This design was run with modified .lib files in place of the original ASAP7 PDK's. Gate delays, capacitances and power were changed (see the excerpt below), so these are not the results of the original ASAP7. The PDK's .lef, .gds and wire RC files are unchanged.

$ cat src/rtl/io_port_responder.sv
// I/O-space responder: output port, synchronized input port, edge capture
// with mask and interrupt, acked after a fixed number of wait states.
module io_port_responder #(
   parameter int DATA_WIDTH = 8,
   parameter int ADDR_WIDTH = 8,
   parameter logic [ADDR_WIDTH-1:0] BASE_ADDR = 'hF0,
   parameter int WAIT_STATES = 1
) (
   input  logic                  clk,
   input  logic                  rst,
   input  logic                  req,
   input  logic                  iom,
   input  logic                  wr_rdn,
   input  logic [ADDR_WIDTH-1:0] addr,
   input  logic [DATA_WIDTH-1:0] wdata,
   output logic [DATA_WIDTH-1:0] rdata,
   output logic                  ack,
   input  logic [DATA_WIDTH-1:0] pin_in,
   output logic [DATA_WIDTH-1:0] pin_out,
   output logic                  irq
);

   typedef enum logic [1:0] {
      S_IDLE,
      S_WAIT,
      S_RESP
   } state_t;

   localparam int WS_LOAD = (WAIT_STATES > 0) ? WAIT_STATES - 1 : 0;
   localparam state_t ACCEPT_NEXT = (WAIT_STATES == 0) ? S_RESP : S_WAIT;

   state_t                state;
   logic [3:0]            cnt;
   logic [3:0]            off;
   logic                  wr;
   logic [DATA_WIDTH-1:0] wd;
   logic [DATA_WIDTH-1:0] out_r;
   logic [DATA_WIDTH-1:0] sync1;
   logic [DATA_WIDTH-1:0] sync2;
   logic [DATA_WIDTH-1:0] prev;
   logic [DATA_WIDTH-1:0] edge_r;
   logic [DATA_WIDTH-1:0] mask_r;
   logic [DATA_WIDTH-1:0] rd_mux;
   logic [DATA_WIDTH-1:0] rise;
   logic [DATA_WIDTH-1:0] clr;
   logic                  sel;

   assign sel = req && iom &&
      (addr[ADDR_WIDTH-1:4] == BASE_ADDR[ADDR_WIDTH-1:4]);
   assign rise    = sync2 & ~prev;
   assign pin_out = out_r;
   assign irq     = |(edge_r & mask_r);

   always_comb begin
      rd_mux = '0;
      case (off)
         4'd0:    rd_mux = out_r;
         4'd1:    rd_mux = sync2;
         4'd2:    rd_mux = edge_r;
         4'd3:    rd_mux = mask_r;
         default: rd_mux = '0;
      endcase
   end

   // W1C mask is only live on the completing edge of a write to EDGE
   always_comb begin
      clr = '0;
      if (state == S_RESP && wr && off == 4'd2) clr = wd;
   end

   always_ff @(posedge clk or negedge rst) begin
      if (!rst) begin
         state  <= S_IDLE;
         cnt    <= '0;
         off    <= '0;
         wr     <= 1'b0;
         wd     <= '0;
         out_r  <= '0;
         sync1  <= '0;
         sync2  <= '0;
         prev   <= '0;
         edge_r <= '0;
         mask_r <= '0;
         rdata  <= '0;
         ack    <= 1'b0;
      end else begin
         sync1  <= pin_in;
         sync2  <= sync1;
         prev   <= sync2;
         // set wins over a simultaneous clear
         edge_r <= (edge_r & ~clr) | rise;
         ack    <= 1'b0;
         rdata  <= '0;
         unique case (state)
            S_IDLE: begin
               if (sel && !ack) begin
                  off   <= addr[3:0];
                  wr    <= wr_rdn;
                  wd    <= wdata;
                  cnt   <= 4'(WS_LOAD);
                  state <= ACCEPT_NEXT;
               end
            end
            S_WAIT: begin
               if (cnt == 4'd0) state <= S_RESP;
               else cnt <= cnt - 4'd1;
            end
            S_RESP: begin
               ack   <= 1'b1;
               state <= S_IDLE;
               if (wr) begin
                  if (off == 4'd0) out_r  <= wd;
                  if (off == 4'd3) mask_r <= wd;
               end else begin
                  rdata <= rd_mux;
               end
            end
            default: state <= S_IDLE;
         endcase
      end
   end

endmodule

$ cat config.mk
export PLATFORM = asap7
export DESIGN_NAME = io_port_responder
export DESIGN_NICKNAME = d
export VERILOG_FILES = /design/src/rtl/io_port_responder.sv
export SDC_FILE = /design/constraint.sdc
export NUM_CORES = 1
export LEC_CHECK = 0
export BUFFER_PORTS_ARGS = -buffer_cell BUFx3_ASAP7_75t_R
export CAP_MARGIN = 0
export CORE_MARGIN = 1
export CORE_UTILIZATION = 30
export CORNER = WC
export DETAILED_ROUTE_END_ITERATION = 12
export GPL_TIMING_DRIVEN = 0
export PLACE_DENSITY_LB_ADDON = 0.2
export SLEW_MARGIN = 20
export SYNTH_ARGS = -nofsm -noshare
export SYNTH_HDL_FRONTEND = slang
export SYNTH_SLANG_ARGS = --single-unit
export TNS_END_PERCENT = 30
export WC_NLDM_LIB_FILES = /design/modified/asap7sc7p5t_AO_RVT_SS_nldm_211120.lib /design/modified/asap7sc7p5t_INVBUF_RVT_SS_nldm_220122.lib /design/modified/asap7sc7p5t_OA_RVT_SS_nldm_211120.lib /design/modified/asap7sc7p5t_SIMPLE_RVT_SS_nldm_211120.lib /design/modified/asap7sc7p5t_SEQ_RVT_SS_nldm_220123.lib
$ cat constraint.sdc
# times in ps, capacitances in fF
create_clock -name clk -period 340 [get_ports clk]
set_input_delay 17 -clock clk [delete_from_list [all_inputs] [get_ports clk]]
set_output_delay 17 -clock clk [all_outputs]
set_load 10 [all_outputs]
$ cat asap7_excerpts/config.mk
# From asap7/config.mk (excerpt)
# The design's config.mk overrides what is set with ?=.
export DONT_USE_CELLS          = *x1p*_ASAP7* *xp*_ASAP7*
export DONT_USE_CELLS          += SDF* ICG*
export IO_PLACER_H             ?= M4
export IO_PLACER_V             ?= M5
export PLACE_DENSITY ?= 0.60
export MIN_ROUTING_LAYER       ?= M2
export MIN_CLK_ROUTING_LAYER   ?= M4
export MAX_ROUTING_LAYER       ?= M7
$ cat asap7_excerpts/tech.lef
# From asap7/lef/asap7_tech_1x_201209.lef (excerpt)
LAYER M2
  TYPE ROUTING ;
  DIRECTION HORIZONTAL ;
  WIDTH 0.018 ;
  PITCH 0.045 0.036 ;
END M2
LAYER M3
  TYPE ROUTING ;
  DIRECTION VERTICAL ;
  PITCH 0.036 ;
  WIDTH 0.018 ;
END M3
LAYER M4
  TYPE ROUTING ;
  DIRECTION HORIZONTAL ;
  PITCH 0.048 ;
  WIDTH 0.024 ;
END M4
LAYER M5
  TYPE ROUTING ;
  DIRECTION VERTICAL ;
  PITCH 0.048 ;
  WIDTH 0.024 ;
END M5
LAYER M6
  TYPE ROUTING ;
  DIRECTION HORIZONTAL ;
  PITCH 0.064 ;
  WIDTH 0.032 ;
END M6
LAYER M7
  TYPE ROUTING ;
  DIRECTION VERTICAL ;
  PITCH 0.064 ;
  WIDTH 0.032 ;
  TYPE ROUTING ;
  DIRECTION VERTICAL ;
END M7
# From asap7/lef/asap7sc7p5t_28_R_1x_220121a.lef (excerpt)
SITE asap7sc7p5t
  CLASS CORE ;
  SIZE 0.054 BY 0.270 ;
END asap7sc7p5t
$ cat asap7_excerpts/setRC.tcl
# From asap7/setRC.tcl (excerpt)
# Resistance in kohm and capacitance in fF, per um of wire. Final timing uses extracted values instead.
set_layer_rc -layer M2 -resistance 4.62311E-02 -capacitance 1.84542E-01
set_layer_rc -layer M3 -resistance 3.63251E-02 -capacitance 1.53955E-01
set_layer_rc -layer M4 -resistance 2.03083E-02 -capacitance 1.89434E-01
set_layer_rc -layer M5 -resistance 1.93005E-02 -capacitance 1.71593E-01
set_layer_rc -layer M6 -resistance 1.18619E-02 -capacitance 1.76146E-01
set_layer_rc -layer M7 -resistance 1.25311E-02 -capacitance 1.47030E-01
set_wire_rc -signal -resistance 3.23151E-02 -capacitance 1.73323E-01
set_wire_rc -clock -resistance 5.13971E-02 -capacitance 1.44549E-01
$ cat asap7_excerpts/modified/cells.lib
/* Modified .lib (not the original ASAP7 values) */
/* Excerpt of the modified library that the flow read. It holds, for a selection of cell families,
   the type with the most total area after synthesis of run 1. It also covers part of the worst
   setup path after synthesis of run 1. Some of that path's arcs have their delay table, with only
   the index points near the path's slews and loads. The other tables are samples, cut to their
   first index points. Units and nominal conditions, the same in each file, are given once. Other
   cells, attributes and tables are omitted. */
/* /design/modified/asap7sc7p5t_AO_RVT_SS_nldm_211120.lib (modified) */
library (asap7sc7p5t_AO_RVT_SS_nldm_211120) {
  delay_model : table_lookup;
  capacitive_load_unit (1,ff);
  leakage_power_unit : "1pW";
  time_unit : "1ps";
  voltage_unit : "1V";
  input_threshold_pct_fall : 50;
  input_threshold_pct_rise : 50;
  nom_voltage : 0.63;
  output_threshold_pct_fall : 50;
  output_threshold_pct_rise : 50;
  slew_lower_threshold_pct_fall : 10;
  slew_lower_threshold_pct_rise : 10;
  slew_upper_threshold_pct_fall : 90;
  slew_upper_threshold_pct_rise : 90;
  lu_table_template (delay_template_7x7_x1) {
    variable_1 : input_net_transition;
    variable_2 : total_output_net_capacitance;
  }
  power_lut_template (power_template_7x7_x1) {
    variable_1 : input_transition_time;
    variable_2 : total_output_net_capacitance;
  }
  cell (AO21x1_ASAP7_75t_R) {
    area : 0.08748;
    leakage_power () {
      value : 2536.96;
    }
    pin (Y) {
      direction : output;
      function : "(A1 * A2) + (B)";
      timing () {
        related_pin : "A1";
        timing_sense : positive_unate;
        timing_type : combinational;
        cell_rise (delay_template_7x7_x1) {
          index_1 ("5, 10");
          index_2 ("0.72, 1.44");
          values ( \
            "23.0586, 27.9653", \
            "24.2386, 29.1482" \
          );
        }
      }
      internal_power () {
        related_pin : "B";
        when : "(!A1 * !A2)";
        rise_power (power_template_7x7_x1) {
          index_1 ("5, 10, 20");
          index_2 ("0.72, 1.44");
          values ( \
            "0.0602742, 0.0622515", \
            "0.0585283, 0.060582", \
            "0.0553182, 0.0571353" \
          );
        }
      }
    }
    pin (A1) {
      direction : input;
      capacitance : 0.715163;
    }
    pin (A2) {
      direction : input;
      capacitance : 0.73427;
    }
    pin (B) {
      direction : input;
      capacitance : 0.735506;
    }
  }
}
/* /design/modified/asap7sc7p5t_INVBUF_RVT_SS_nldm_220122.lib (modified) */
library (asap7sc7p5t_INVBUF_RVT_SS_nldm_211120) {
  lu_table_template (delay_template_7x7_x1) {
    variable_1 : input_net_transition;
    variable_2 : total_output_net_capacitance;
  }
  cell (BUFx6f_ASAP7_75t_R) {
    area : 0.1458;
    leakage_power () {
      value : 13125.9;
    }
    pin (Y) {
      direction : output;
      function : "A";
      timing () {
        related_pin : "A";
        timing_sense : positive_unate;
        timing_type : combinational;
        cell_rise (delay_template_7x7_x1) {
          index_1 ("20, 40, 80, 160");
          index_2 ("2.88, 5.76, 11.52");
          values ( \
            "16.9587, 19.4002, 23.7316", \
            "21.2415, 23.6675, 28.0613", \
            "27.2761, 29.8285, 34.2846", \
            "35.7837, 38.544, 43.1352" \
          );
        }
      }
    }
    pin (A) {
      direction : input;
      capacitance : 1.3207;
    }
  }
  cell (INVx1_ASAP7_75t_R) {
    area : 0.04374;
    leakage_power () {
      value : 933.449;
    }
    pin (Y) {
      direction : output;
      function : "!A";
      timing () {
        related_pin : "A";
        timing_sense : negative_unate;
        timing_type : combinational;
        cell_rise (delay_template_7x7_x1) {
          index_1 ("5, 10, 20");
          index_2 ("0.72, 1.44");
          values ( \
            "7.45202, 10.9675", \
            "8.77913, 12.3188", \
            "11.4075, 15.0216" \
          );
        }
      }
    }
    pin (A) {
      direction : input;
      capacitance : 0.64243;
    }
  }
}
/* /design/modified/asap7sc7p5t_OA_RVT_SS_nldm_211120.lib (modified) */
library (asap7sc7p5t_OA_RVT_SS_nldm_211120) {
  lu_table_template (delay_template_7x7_x1) {
    variable_1 : input_net_transition;
    variable_2 : total_output_net_capacitance;
  }
  power_lut_template (power_template_7x7_x1) {
    variable_1 : input_transition_time;
    variable_2 : total_output_net_capacitance;
  }
  cell (OA21x2_ASAP7_75t_R) {
    area : 0.10206;
    leakage_power () {
      value : 3319.25;
    }
    pin (Y) {
      direction : output;
      function : "(A1 * B) + (A2 * B)";
      timing () {
        related_pin : "A2";
        timing_sense : positive_unate;
        timing_type : combinational;
        cell_rise (delay_template_7x7_x1) {
          index_1 ("5, 10, 20, 40");
          index_2 ("1.44, 2.88");
          values ( \
            "15.9758, 19.094", \
            "16.8144, 19.949", \
            "18.5892, 21.6919", \
            "22.0019, 25.0913" \
          );
        }
      }
      internal_power () {
        related_pin : "B";
        when : "(!A1 * A2)";
        rise_power (power_template_7x7_x1) {
          index_1 ("5, 10");
          index_2 ("1.44, 2.88, 5.76");
          values ( \
            "0.0922282, 0.0962797, 0.100054", \
            "0.0909378, 0.0948465, 0.0986863" \
          );
        }
      }
    }
    pin (A1) {
      direction : input;
      capacitance : 0.523265;
    }
    pin (A2) {
      direction : input;
      capacitance : 0.553782;
    }
    pin (B) {
      direction : input;
      capacitance : 0.54224;
    }
  }
}
/* /design/modified/asap7sc7p5t_SIMPLE_RVT_SS_nldm_211120.lib (modified) */
library (asap7sc7p5t_SIMPLE_RVT_SS_nldm_211120) {
  lu_table_template (delay_template_7x7_x1) {
    variable_1 : input_net_transition;
    variable_2 : total_output_net_capacitance;
  }
  cell (AND2x2_ASAP7_75t_R) {
    area : 0.08748;
    leakage_power () {
      value : 3207.01;
    }
    pin (Y) {
      direction : output;
      function : "(A * B)";
    }
    pin (A) {
      direction : input;
      capacitance : 0.496721;
    }
    pin (B) {
      direction : input;
      capacitance : 0.544331;
    }
  }
  cell (AND3x1_ASAP7_75t_R) {
    area : 0.08748;
    pin (Y) {
      direction : output;
      function : "(A * B * C)";
      timing () {
        related_pin : "A";
        timing_sense : positive_unate;
        timing_type : combinational;
        cell_rise (delay_template_7x7_x1) {
          index_1 ("20, 40, 80");
          index_2 ("0.72, 1.44");
          values ( \
            "30.1994, 35.0713", \
            "35.0634, 39.92", \
            "42.5409, 47.5304" \
          );
        }
      }
    }
    pin (A) {
      direction : input;
      capacitance : 0.609021;
    }
    pin (B) {
      direction : input;
      capacitance : 0.567358;
    }
    pin (C) {
      direction : input;
      capacitance : 0.566481;
    }
  }
  cell (AND5x2_ASAP7_75t_R) {
    area : 0.2916;
    pin (Y) {
      direction : output;
      function : "(A * B * C * D * E)";
      timing () {
        related_pin : "E";
        timing_sense : positive_unate;
        timing_type : combinational;
        cell_rise (delay_template_7x7_x1) {
          index_1 ("10, 20, 40");
          index_2 ("5.76, 11.52");
          values ( \
            "62.2057, 79.3282", \
            "64.1812, 81.3648", \
            "67.4252, 84.5637" \
          );
        }
      }
    }
    pin (A) {
      direction : input;
      capacitance : 1.0332;
    }
    pin (B) {
      direction : input;
      capacitance : 0.982464;
    }
    pin (C) {
      direction : input;
      capacitance : 1.01267;
    }
    pin (D) {
      direction : input;
      capacitance : 0.979003;
    }
    pin (E) {
      direction : input;
      capacitance : 0.963558;
    }
  }
  cell (NAND2x1_ASAP7_75t_R) {
    area : 0.08748;
    leakage_power () {
      value : 1703.23;
    }
    pin (Y) {
      direction : output;
      function : "(!A) + (!B)";
      timing () {
        related_pin : "A";
        timing_sense : negative_unate;
        timing_type : combinational;
        cell_rise (delay_template_7x7_x1) {
          index_1 ("5, 10, 20");
          index_2 ("0.72, 1.44");
          values ( \
            "11.3222, 14.9123", \
            "12.5658, 16.1867", \
            "15.2416, 18.8406" \
          );
        }
      }
    }
    pin (A) {
      direction : input;
      capacitance : 1.24861;
    }
    pin (B) {
      direction : input;
      capacitance : 1.248;
    }
  }
  cell (NOR2x1_ASAP7_75t_R) {
    area : 0.08748;
    leakage_power () {
      value : 3584.2;
    }
    pin (Y) {
      direction : output;
      function : "(!A * !B)";
      timing () {
        related_pin : "A";
        timing_sense : negative_unate;
        timing_type : combinational;
        cell_rise (delay_template_7x7_x1) {
          index_1 ("5, 10, 20");
          index_2 ("0.72, 1.44");
          values ( \
            "8.08793, 10.785", \
            "9.03454, 11.7516", \
            "10.6733, 13.4106" \
          );
        }
      }
    }
    pin (A) {
      direction : input;
      capacitance : 1.12825;
    }
    pin (B) {
      direction : input;
      capacitance : 1.14678;
    }
  }
  cell (OR4x1_ASAP7_75t_R) {
    area : 0.10206;
    leakage_power () {
      value : 1353.16;
    }
    pin (Y) {
      direction : output;
      function : "(A) + (B) + (C) + (D)";
      timing () {
        related_pin : "A";
        timing_sense : positive_unate;
        timing_type : combinational;
        cell_rise (delay_template_7x7_x1) {
          index_1 ("5, 10, 20");
          index_2 ("0.72, 1.44");
          values ( \
            "10.2466, 12.8404", \
            "11.2427, 13.837", \
            "13.1221, 15.7218" \
          );
        }
      }
    }
    pin (A) {
      direction : input;
      capacitance : 0.614927;
    }
    pin (B) {
      direction : input;
      capacitance : 0.565967;
    }
    pin (C) {
      direction : input;
      capacitance : 0.561497;
    }
    pin (D) {
      direction : input;
      capacitance : 0.58269;
    }
  }
  cell (TIEHIx1_ASAP7_75t_R) {
    area : 0.04374;
    leakage_power () {
      value : 2.2909;
    }
    pin (H) {
      direction : output;
      function : "1";
    }
  }
}
/* /design/modified/asap7sc7p5t_SEQ_RVT_SS_nldm_220123.lib (modified) */
library (asap7sc7p5t_SEQ_RVT_SS_nldm_220123) {
  lu_table_template (delay_template_7x7) {
    variable_1 : input_net_transition;
    variable_2 : total_output_net_capacitance;
  }
  power_lut_template (passive_power_template_7x1) {
    variable_1 : input_transition_time;
  }
  cell (DFFASRHQNx1_ASAP7_75t_R) {
    area : 0.37908;
    leakage_power () {
      value : 8329.13;
    }
    pin (QN) {
      direction : output;
      function : "IQN";
      timing () {
        related_pin : "CLK";
        timing_sense : non_unate;
        timing_type : rising_edge;
        cell_rise (delay_template_7x7) {
          index_1 ("5, 10, 20");
          index_2 ("2.88, 5.76, 11.52");
          values ( \
            "69.8576, 85.9241, 113.855", \
            "71.1916, 87.2575, 115.191", \
            "73.8756, 89.9417, 117.872" \
          );
        }
      }
    }
    pin (CLK) {
      direction : input;
      capacitance : 0.585876;
      internal_power () {
        when : "(!D * !RESETN * !SETN * !QN)";
        rise_power (passive_power_template_7x1) {
          index_1 ("5, 10, 20");
          values ( \
            "0.250476, 0.248621, 0.245683" \
          );
        }
      }
    }
    pin (D) {
      direction : input;
      capacitance : 0.712545;
    }
    pin (RESETN) {
      direction : input;
      capacitance : 0.950434;
    }
    pin (SETN) {
      direction : input;
      capacitance : 1.38565;
    }
    ff (IQN,IQNN) {
      clear : "!SETN";
      clocked_on : "CLK";
      next_state : "!D";
      preset : "!RESETN";
    }
  }
}
(results with the modified .lib)
## Use of the excerpt's cells after synthesis of run 1

Cells by type:

| cell | count | area (µm²) |
|---|---|---|
| DFFASRHQNx1 | 76 | 28.810 |
| AO21x1 | 32 | 2.799 |
| OA21x2 | 25 | 2.552 |
| INVx1 | 47 | 2.056 |
| AND2x2 | 22 | 1.925 |
| AND3x1 | 16 | 1.400 |
| NAND2x1 | 14 | 1.225 |
| NOR2x1 | 12 | 1.050 |
| BUFx6f | 5 | 0.729 |
| AND5x2 | 2 | 0.583 |
| OR4x1 | 3 | 0.306 |
| TIEHIx1 | 1 | 0.044 |
| other types (13) | 35 | 4.389 |
| total | 290 | 47.866 |

## Worst setup path after synthesis of run 1, arc by arc

OpenSTA, ideal clock, no wires.

| launch | value |
|---|---|
| path type | flip-flop to flip-flop |
| clock arrival at the launching flip-flop | 0.0 ps |

Arcs:

| cell | timing arc | edge in and out | input transition (ps) | load (fF) | cell delay (ps) |
|---|---|---|---|---|---|
| DFFASRHQNx1 | CLK->QN | rise->rise | 0.0 | 4.69 | 78.6 |
| AND3x1 | A->Y | rise->rise | 62.2 | 1.32 | 43.3 |
| BUFx6f | A->Y | rise->rise | 24.5 | 6.18 | 20.7 |
| AND5x2 | E->Y | rise->rise | 13.7 | 8.81 | 72.0 |
| BUFx6f | A->Y | rise->rise | 63.1 | 6.93 | 28.1 |
| OA21x2 | A2->Y | rise->rise | 15.7 | 0.71 | 16.3 |

| at the end point | value |
|---|---|
| arrival | 259.0 ps |
| data required time | 316.2 ps |
| setup slack | 57.3 ps |

(results with the modified .lib)
==> summary.txt, run 1 <==
Floorplan
  • Die ar.: ~210 sq um
  • Chip width: approximately 15 um
  • Die Height: approximately 15 um
  • Io pins: 47
  • Rows: 46
  • Core area: between 150 and 200 sq um
  • Initial Utilization: 0.3063

Placement
  • HPWL Detailed: ~670 um
  • Port buffer count: 46
  • Cells after DPL: just over 500
  • GPL Wtd Cong: ~0.55
  • Place WS: approximately 35 ps

Worst hold path
  • Hold crit path type: input pin to async pin

Clock network
  • Clock Tree Buf Depth: 2
  • Root Buffer: BUFx4
  • Post-CTS Setup Inserts: 0
  • Post_cts resized: 0
  • H-Tree Depth: 3
  • Clock buffers created by TritonCTS: 9
  • Clock transition at the registers of the reported paths: around 28 ps
  • Cts hold-fix bufs: between 50 and 60
  • CTS tree: built
  • Clk sinks: 76
  • Clock latency on the worst-skew pair: roughly 62 ps

Yosys
  • Post-synth top area share: 0.6019
  • Largest cells by area after synthesis: DFFASRHQNx1 60%, AO21x1 5.8%, OA21x2 5.3%
  • Post-synthesis adder-cell area fraction: 0
  • XOR/XNOR share of the synthesized area: 0
  • Top_reg_cell synth: DFFASRHQNx1
  • Sequential share of the synthesized area: 0.6019
  • Simple-gate share of the synthesized area: 0.1557
  • Synthesized cell area: roughly 48 sq um
  • Yosys reg bits: 76
  • Fraction of registers with async set or reset after synthesis: 1.000
  • Main combinational cell family by area after synthesis: compound AO/OA/AOI/OAI gates
  • Synth cell count leaders: 76 x DFFASRHQNx1, 47 x INVx1, 32 x AO21x1
  • Distinct cells, synth: 25
  • Count leader, synth: DFFASRHQNx1
  • Compound-Gate Fraction of Synth Area: 0.1785
  • Yosys Warn Count: 1
  • Syn avg cell area: roughly 0.17 sq um
  • Cells after Synth: 290
  • Yosys top cell by area: DFFASRHQNx1

Routing
  • Initial DRC Count: 77
  • Detail Route Antenna Nets: 0
  • Drt pass-1 iters: 3
  • WL per Instance: between 1.5 and 2 um
  • DRC Markers: 0
  • Vias per std cell: around 5.5
  • Routed wire length: 964 um
  • Via count: 3,168

Power and ir drop
  • Power per standard cell area: ~8000 mW/mm^2
  • Maximum VDD drop: roughly 1.8 mV
  • Clock power frac: 0.274
  • Sw frac: 0.3635
  • Sequential share of power: 0.480
  • Internal: approximately 0.32 mW
  • Sw power: about 0.19 mW
  • Comb power frac: 0.246
  • Leak: between 1000 and 1500 nW

STA
  • Worst clock skew: about 4.5 ps
  • Final worst path period share: 0.9132
  • Tmin final: slightly above 300 ps
  • Setup TNS Final: 0 ps
  • Final hold violations: 0
  • Slew Limit Headroom: 0.6300
  • Setup violators final: 0
  • WHS: 1.577 ps
  • Final WS setup: 29.51 ps
  • Worst-margin pin slew: roughly 120 ps
  • RSZ-0062 raised after global routing: no
  • Pins over their slew limit: 0
  • Max Fclk: 3221 MHz

GRT
  • Largest net degree at the start of global routing: between 70 and 80
  • Vias in the first global route: a little under 3,000
  • Total track usage: 0.05810
  • First-pass GRT wire length: roughly 1500 um
  • Total grt overflow: 0

Worst setup path
  • WP data arrival: around 350 ps
  • CP startpoint kind: register
  • CP required: about 380 ps
  • Worst setup EP type: register
  • Crit path kind: register to register
  • Critical Path Fanout Max: 10

Cells and area
  • Final Core Density: 0.4121
  • Finished Layout Cells: 580
  • Layout net count: around 510
  • Synth-to-layout area growth: 34.54%
  • Fraction of layout instances using a drive strength above 1: 0.3811
  • ANT cells: 0

Flow run
  • Number of max-cap violations: 0

Run status
  • Outcome: finished clean
## worst max-delay path, stage by stage, from the launching register on
cell	delay, ps
DFFASRHQNx1	90
AND3x1	46
BUFx6f	22
AND5x2	79
BUFx6f	32
OA21x2	17
## per-stage QoR
step / cell area, sq um / power [mW]
floorplan: 51.15 / 0.3358
global placement: 57.85 / 0.3618
detailed placement: 57.87 / 0.3629
CTS: 63.42 / 0.5129
global route: 64.40 / 0.5298
finish: 64.40 / 0.5107
## power groups by stage
stage	combinational, mW	clock [mW]	sequential, mW
after floorplan	0.0905	0	0.245
after global placement	0.112	0	0.250
after detailed placement	0.113	0	0.250
after CTS	0.123	0.144	0.246
after global routing	0.132	0.150	0.248
final	0.125	0.140	0.245
## sequential cells by signal (all words and copies together) (netlist names)
name     count
rdata        8
sync1        8
wd           8
wr           1
off          4
sync2        8
mask_r       8
edge_r       8
state        2
pin_out      8
prev         8
ack          1
cnt          4
## worst paths after layout
| check | start | to | slack, ps | cells past startpoint |
|---|---|---|---|---|
| worst max-delay path | off[0] | pin_out[5] | 30 | 5 |
| worst min register to register | sync1[7] | sync2[7] | 46 | 1 |
| worst max register to register | off[0] | pin_out[5] | 30 | 5 |
| min in group clk | wdata[5] | wd[5] | 13 | 4 |
| max in group asynchronous | rst | state[0] | 285 | 5 |
| worst min-delay path | rst | mask_r[4] | 2 | 4 |
## routing by layer
metal | track usage | vias to the layer above | routed length (um)
M7 | 0 | - | 0
M6 | 0 | 0 | 0
M4 | 0.02010 | 31 | 71
M1 | - | 1261 | -
M5 | 0.02483 | 0 | 31
M2 | 0.1351 | 1758 | 415
M3 | 0.1071 | 118 | 446
## area by class of cell
class / instances / area (sq um)
repair buffers: 107 / 9.098
plain buffers: 8 / 0.9623
fillers: 789 / 91.87
inverters: 47 / 2.056
flip-flops and latches: 76 / 28.81
clock buffers: 11 / 1.064
tie cells: 76 / 3.324
clock inverters: 5 / 0.4082
well taps: 92 / 2.683
multi-input cells: 158 / 15.99
## cell usage in the layout, fill, tap and decap left out
| cell | count |
|---|---|
| OAI21x1 | 2 |
| INVx5 | 1 |
| DFFASRHQNx1 | 76 |
| AO21x1 | 32 |
| AND5x1 | 1 |
| NOR2x1 | 12 |
| NAND2x2 | 1 |
| NAND3x1 | 2 |
| NOR3x1 | 1 |
| AOI21x1 | 7 |
| BUFx24 | 1 |
| BUFx16f | 1 |
| BUFx6f | 5 |
| AND2x2 | 22 |
| TIEHIx1 | 76 |
| OA21x2 | 25 |
| BUFx2 | 63 |
| INVx4 | 1 |
| AND3x1 | 16 |
| NAND2x1 | 14 |
| INVx1 | 47 |
| OR5x1 | 1 |
| OR4x1 | 3 |
| OAI22x1 | 11 |
| INVx3 | 3 |
| AND5x2 | 2 |
| AO21x2 | 3 |
| BUFx4 | 10 |
| BUFx3 | 46 |
| AND4x1 | 1 |
| OA211x2 | 2 |
## cell families (layout without fill, tap and decap cells)
| group | Yosys count | in the layout |
|---|---|---|
| buffers and inverters | 55 | 178 |
| AOI/OAI and AO/OA | 82 | 82 |
| other | 1 | 76 |
| and+or+nand+nor | 76 | 76 |
| DFF | 76 | 76 |
Power figures use the tool's default switching activity.
==> run 2: changes to the inputs <==
Settings changed: CTS_BUF_LIST set to BUFx8_ASAP7_75t_R.
(results with the modified .lib)
==> run 2 against run 1 <==
Clock skew fell by 1.4 ps. First-iteration DRC count is 19% lower. Sequential share of layout area increased by 0.71 points. Total power up 6.2%. Final area shrank 1.6%. Critical endpoint unchanged. Via count shrank 1.8%. Sequential power about the same. Critical path depth is the same.
==> summary.txt, run 2 (synthesis gave the netlist of run 1 again) <==
Worst setup path
  • Crit path kind: register to register
  • WP data arrival: around 340 ps
  • Worst setup EP type: register
  • Critical Path Fanout Max: 10
  • Crit Reg-Reg Startpoint: off[0]
  • Crit path from: off[0]
  • CP required: about 370 ps
  • CP startpoint kind: register

Routing
  • M2 Wirelength: approximately 420 um
  • WL per Instance: approximately 1.7 um
  • DRC Markers: 0
  • Routed wire length: 953 um
  • Detail Route Antenna Nets: 0
  • Initial DRC Count: 62
  • DR WL M4: roughly 69 um
  • Via count: ~3,100
  • Drt pass-1 iters: 3
  • Vias per std cell: between 5 and 6
  • Routed M3 length: ~430 um

Floorplan
  • Die Height: ~15 um
  • Die ar.: 214.1 sq um
  • Chip width: ~15 um
  • Io pins: 47
  • Core area: ~160 sq um
  • Initial Utilization: 0.3063
  • Rows: 46

STA
  • RSZ-0062 raised after global routing: no
  • Setup violators final: 0
  • Pins over their slew limit: 0
  • Worst clock skew: 3.148 ps
  • Worst-margin pin slew: roughly 120 ps
  • Setup TNS Final: 0 ps
  • WHS: approximately 2.3 ps
  • Tmin final: around 310 ps
  • Slew Limit Headroom: 0.6291
  • Final hold violations: 0
  • Final worst path period share: 0.9070
  • Max Fclk: 3243 MHz

Clock network
  • Clock transition at the registers of the reported paths: 18 ps
  • Clock Tree Buf Depth: 2
  • Clock buffers created by TritonCTS: 9
  • Clock latency on the worst-skew pair: around 50 ps
  • H-Tree Depth: 3
  • Root Buffer: BUFx8
  • Post_cts resized: 0
  • CTS tree: built
  • Clk sinks: between 70 and 80

Power and ir drop
  • Leak: 1294 nW
  • Power per standard cell area: roughly 8600 mW/mm^2
  • Maximum VDD drop: 2.300 mV

GRT
  • First-pass GRT wire length: about 1500 um
  • Total track usage: 0.05731
  • Total grt overflow: 0
  • Largest net degree at the start of global routing: slightly below 80
  • Vias in the first global route: about 2,900

Placement
  • GPL Wtd Cong: around 0.55
  • Port buffer count: 46
  • HPWL Detailed: approximately 670 um
  • Cells after DPL: a little over 500

Cells and area
  • Synth-to-layout area growth: 32.44%
  • Fraction of layout instances using a drive strength above 1: 0.3476
  • Final Core Density: 0.4057
  • ANT cells: 0
  • Finished Layout Cells: between 500 and 600
  • Layout net count: between 400 and 500
  • Commonest non-fill, non-tap cells in the layout: 76 x DFFASRHQNx1, 76 x TIEHIx1, 49 x INVx1, 46 x BUFx3, 39 x BUFx2

Flow run
  • Number of max-cap violations: 0

Worst hold path
  • Hold crit path type: input pin to async pin

Run status
  • Outcome: finished clean
[run 2: cell types whose count changed in the layout (fill, tap and decap cells not counted)]
cell | before | now
INVx1 | 47 | 49
BUFx8 | 0 | 9
BUFx2 | 63 | 39
BUFx4 | 10 | 1
[run 2: stage by stage]
stage | area, sq um | worst slack [ps] | total power, mW
after CTS | 62.49 | 30.69 | 0.5451
after global placement | 57.85 | 33.08 | 0.3618
after detailed placement | 57.87 | 34.80 | 0.3629
after floorplan | 51.15 | 57.28 | 0.3358
after global routing | 63.39 | 22.92 | 0.5617
final | 63.39 | 31.63 | 0.5425
[run 2: critical path: stages, from the launching register on]
cell and delay (ps):
DFFASRHQNx1 87, AND3x1 46, BUFx6f 22, AND5x2 78
BUFx6f 32, OA21x2 17
[run 2: where the power goes]
part	leakage (nW)	switching (mW)	internal (mW)	total (mW)
logic	854	0.0679	0.0523	0.121
clock network	78.2	0.0915	0.0836	0.175
registers	363	0.0283	0.218	0.246
[run 2: layout make-up]
cell class | count | area [sq um]
Tie cell | 76 | 3.324
Sequential cell | 76 | 28.81
Buffer | 8 | 0.9623
Tap cell | 92 | 2.683
Timing Repair Buffer | 85 | 7.494
Fill cell | 772 | 92.87
Multi-Input combinational cell | 158 | 15.99
Inverter | 47 | 2.056
Clock inverter | 7 | 0.4957
Clock buffer | 9 | 1.575
[run 2: what timing repair did]
action	CTS	global route
setup buffers	0	0
hold buffers	35	2
endpoints found under the hold margin	18	18
endpoints found under the setup margin	0	0
[run 2: worst paths after layout]
path	endpoint	slack, ps	depth (start not counted)
max	pin_out[5]	32	5
min	edge_r[1]	2	3
max reg2reg	pin_out[5]	32	5
min reg2reg	sync2[7]	46	1
max in group asynchronous	cnt[3]	289	4
min in group clk	wd[5]	9	3
[run 2: metal layers]
metal	share of wire	vias up	GRT usage
M5	0.033	0	0.02483
M6	0	0	0
M7	0	-	0
M4	0.072	29	0.01861
M3	0.46	130	0.1044
M2	0.44	1736	0.1356
M1	-	1217	-
==> run 3: changes to the inputs <==
Settings changed: CTS_BUF_LIST BUFx8_ASAP7_75t_R to BUFx4_ASAP7_75t_R BUFx8_ASAP7_75t_R BUFx16f_ASAP7_75t_R.
(results with the modified .lib)
==> run 3 against run 2 <==
Sequential share of layout area down 0.72 points. First-iteration DRC count up 15%. Combinational power up 3%. Maximum frequency down 0.79%. Cell count up 4.1%.
==> summary.txt, run 3 (synthesis gave the netlist of run 1 again) <==
Run status
  • Outcome: finished clean

Routing
  • Routed wire length: 967 um
  • WL per Instance: around 1.7 um
  • Detail Route Antenna Nets: 0
  • Initial DRC Count: 71
  • Vias per std cell: ~5.5
  • Drt pass-1 iters: 2
  • Via count: 3,195
  • DRC Markers: 0

STA
  • Setup TNS Final: 0 ps
  • Worst clock skew: 4.884 ps
  • Final hold violations: 0
  • Pins over their slew limit: 0
  • Max Fclk: ~3200 MHz
  • Worst-margin pin slew: about 120 ps
  • Slew Limit Headroom: 0.6291
  • RSZ-0062 raised after global routing: no
  • Tmin final: between 300 and 400 ps
  • Setup violators final: 0
  • Final worst path period share: 0.9141
  • WHS: ~12 ps

Placement
  • GPL Wtd Cong: between 0.5 and 0.6
  • Port buffer count: 46
  • HPWL Detailed: ~670 um

Floorplan
  • Io pins: 47
  • Rows: 46
  • Die Height: 14.63 um
  • Core area: ~160 sq um
  • Die ar.: around 210 sq um
  • Initial Utilization: 0.3063
  • Chip width: 14.63 um

Worst setup path
  • Worst reg-to-reg path cell count: 5
  • Crit Reg-Reg Startpoint: off[0]
  • Critical Path Fanout Max: 10
  • WP data arrival: ~350 ps
  • CP required: 380 ps
  • Setup crit end: pin_out[5]
  • Slowest stage cell, crit path: DFFASRHQNx1
  • Worst path cell trace: AND3x1 > BUFx6f > AND5x2 > BUFx6f > OA21x2
  • FF-to-FF End: pin_out[5]
  • R2r setup slk: between 20 and 30 ps
  • Crit path kind: register to register
  • CP startpoint kind: register
  • Most common cell on crit path: BUFx6f
  • Crit path from: off[0]
  • Worst setup EP type: register
  • Worst stage delay on the critical path: 90 ps

Clock network
  • Clock buffers created by TritonCTS: 9
  • H-Tree Depth: 3
  • Clock latency on the worst-skew pair: 62 ps
  • Root Buffer: BUFx4
  • Clock Tree Buf Depth: 2
  • CTS tree: built
  • Clk sinks: 76
  • Clock transition at the registers of the reported paths: around 28 ps

Cells and area
  • ANT cells: 0
  • Fraction of layout instances using a drive strength above 1: 0.3824
  • Layout net count: 513
  • Commonest non-fill, non-tap cells in the layout: 76 x DFFASRHQNx1, 76 x TIEHIx1, 62 x BUFx2, 47 x INVx1, 46 x BUFx3
  • Final Core Density: 0.4122
  • Synth-to-layout area growth: 34.57%

GRT
  • Total track usage: 0.05800
  • Largest net degree at the start of global routing: a little under 80
  • Vias in the first global route: around 3,000
  • Total grt overflow: 0
  • First-pass GRT wire length: about 1500 um

Flow run
  • Number of max-cap violations: 0

Worst hold path
  • Hold crit path type: input pin to register
  • Hold_sp: wdata[4]

Power and ir drop
  • Leak: roughly 1300 nW
  • Maximum VDD drop: 1.868 mV
  • Power per standard cell area: 7985 mW/mm^2
-- run 3: cell count changes in the layout (fill, tap and decap cells not counted), sizes merged --
cell	before	now
BUF	102	127
INV	54	52
-- run 3: per-stage QoR --
step	power, mW	instance area (sq um)	cells	worst slack, ps
after floorplan	0.3358	51.15	365	57.28
after global placement	0.3618	57.85	503	33.08
after detailed placement	0.3629	57.87	503	34.80
after CTS	0.5168	63.48	575	29.20
after global routing	0.5335	64.41	581	21.61
final	0.5144	64.41	581	29.19
-- run 3: report_power, final --
| part | internal, mW | total (mW) | switching [mW] |
|---|---|---|---|
| combinational | 0.0552 | 0.125 | 0.0690 |
| clock | 0.0557 | 0.144 | 0.0883 |
| sequential | 0.216 | 0.245 | 0.0284 |
| total | 0.327 | 0.514 | 0.186 |
-- run 3: routing by layer --
layer / part of all wire / wire length (um) / up-vias / GRT usage
M4: 0.067 / 65 / 31 / 0.02010
M5: 0.031 / 30 / 0 / 0.02483
M1: - / - / 1263 / -
M3: 0.46 / 447 / 107 / 0.1064
M6: 0 / 0 / 0 / 0
M7: 0 / 0 / - / 0
M2: 0.44 / 423 / 1794 / 0.1354
-- run 3: layout make-up --
| class | instances | area [sq um] |
|---|---|---|
| Fill cell | 788 | 91.85 |
| Sequential cell | 76 | 28.81 |
| Multi-Input combinational cell | 158 | 15.99 |
| Timing Repair Buffer | 108 | 9.054 |
| Tie cell | 76 | 3.324 |
| Tap cell | 92 | 2.683 |
| Inverter | 47 | 2.056 |
| Clock buffer | 11 | 1.123 |
| Buffer | 8 | 0.9623 |
| Clock inverter | 5 | 0.4082 |
-- run 3: worst max-delay path: cells and delay by family (launching register included) --
kind / cells / cell delay (ps)
compound gates: 1 / 17
buf+inv: 2 / 54
flops: 1 / 90
simple gates: 2 / 124
-- run 3: how the worst min path moves through the flow --
stage / to / slack [ps] / depth (start not counted)
finish: wd[4] / 12 / 4
global route: off[3] / 8 / 4
CTS: sync1[4] / 8 / 1
detailed placement: sync1[5] / 19 / 1
global placement: sync1[3] / 19 / 1
floorplan: ack / -3 / 0
-- run 3: what timing repair did --
item                      4_1_cts  5_1_grt
gates resized for setup         0        0
hold endpoints to repair       21       19
hold buffers                   56        4
setup buffers                   0        0
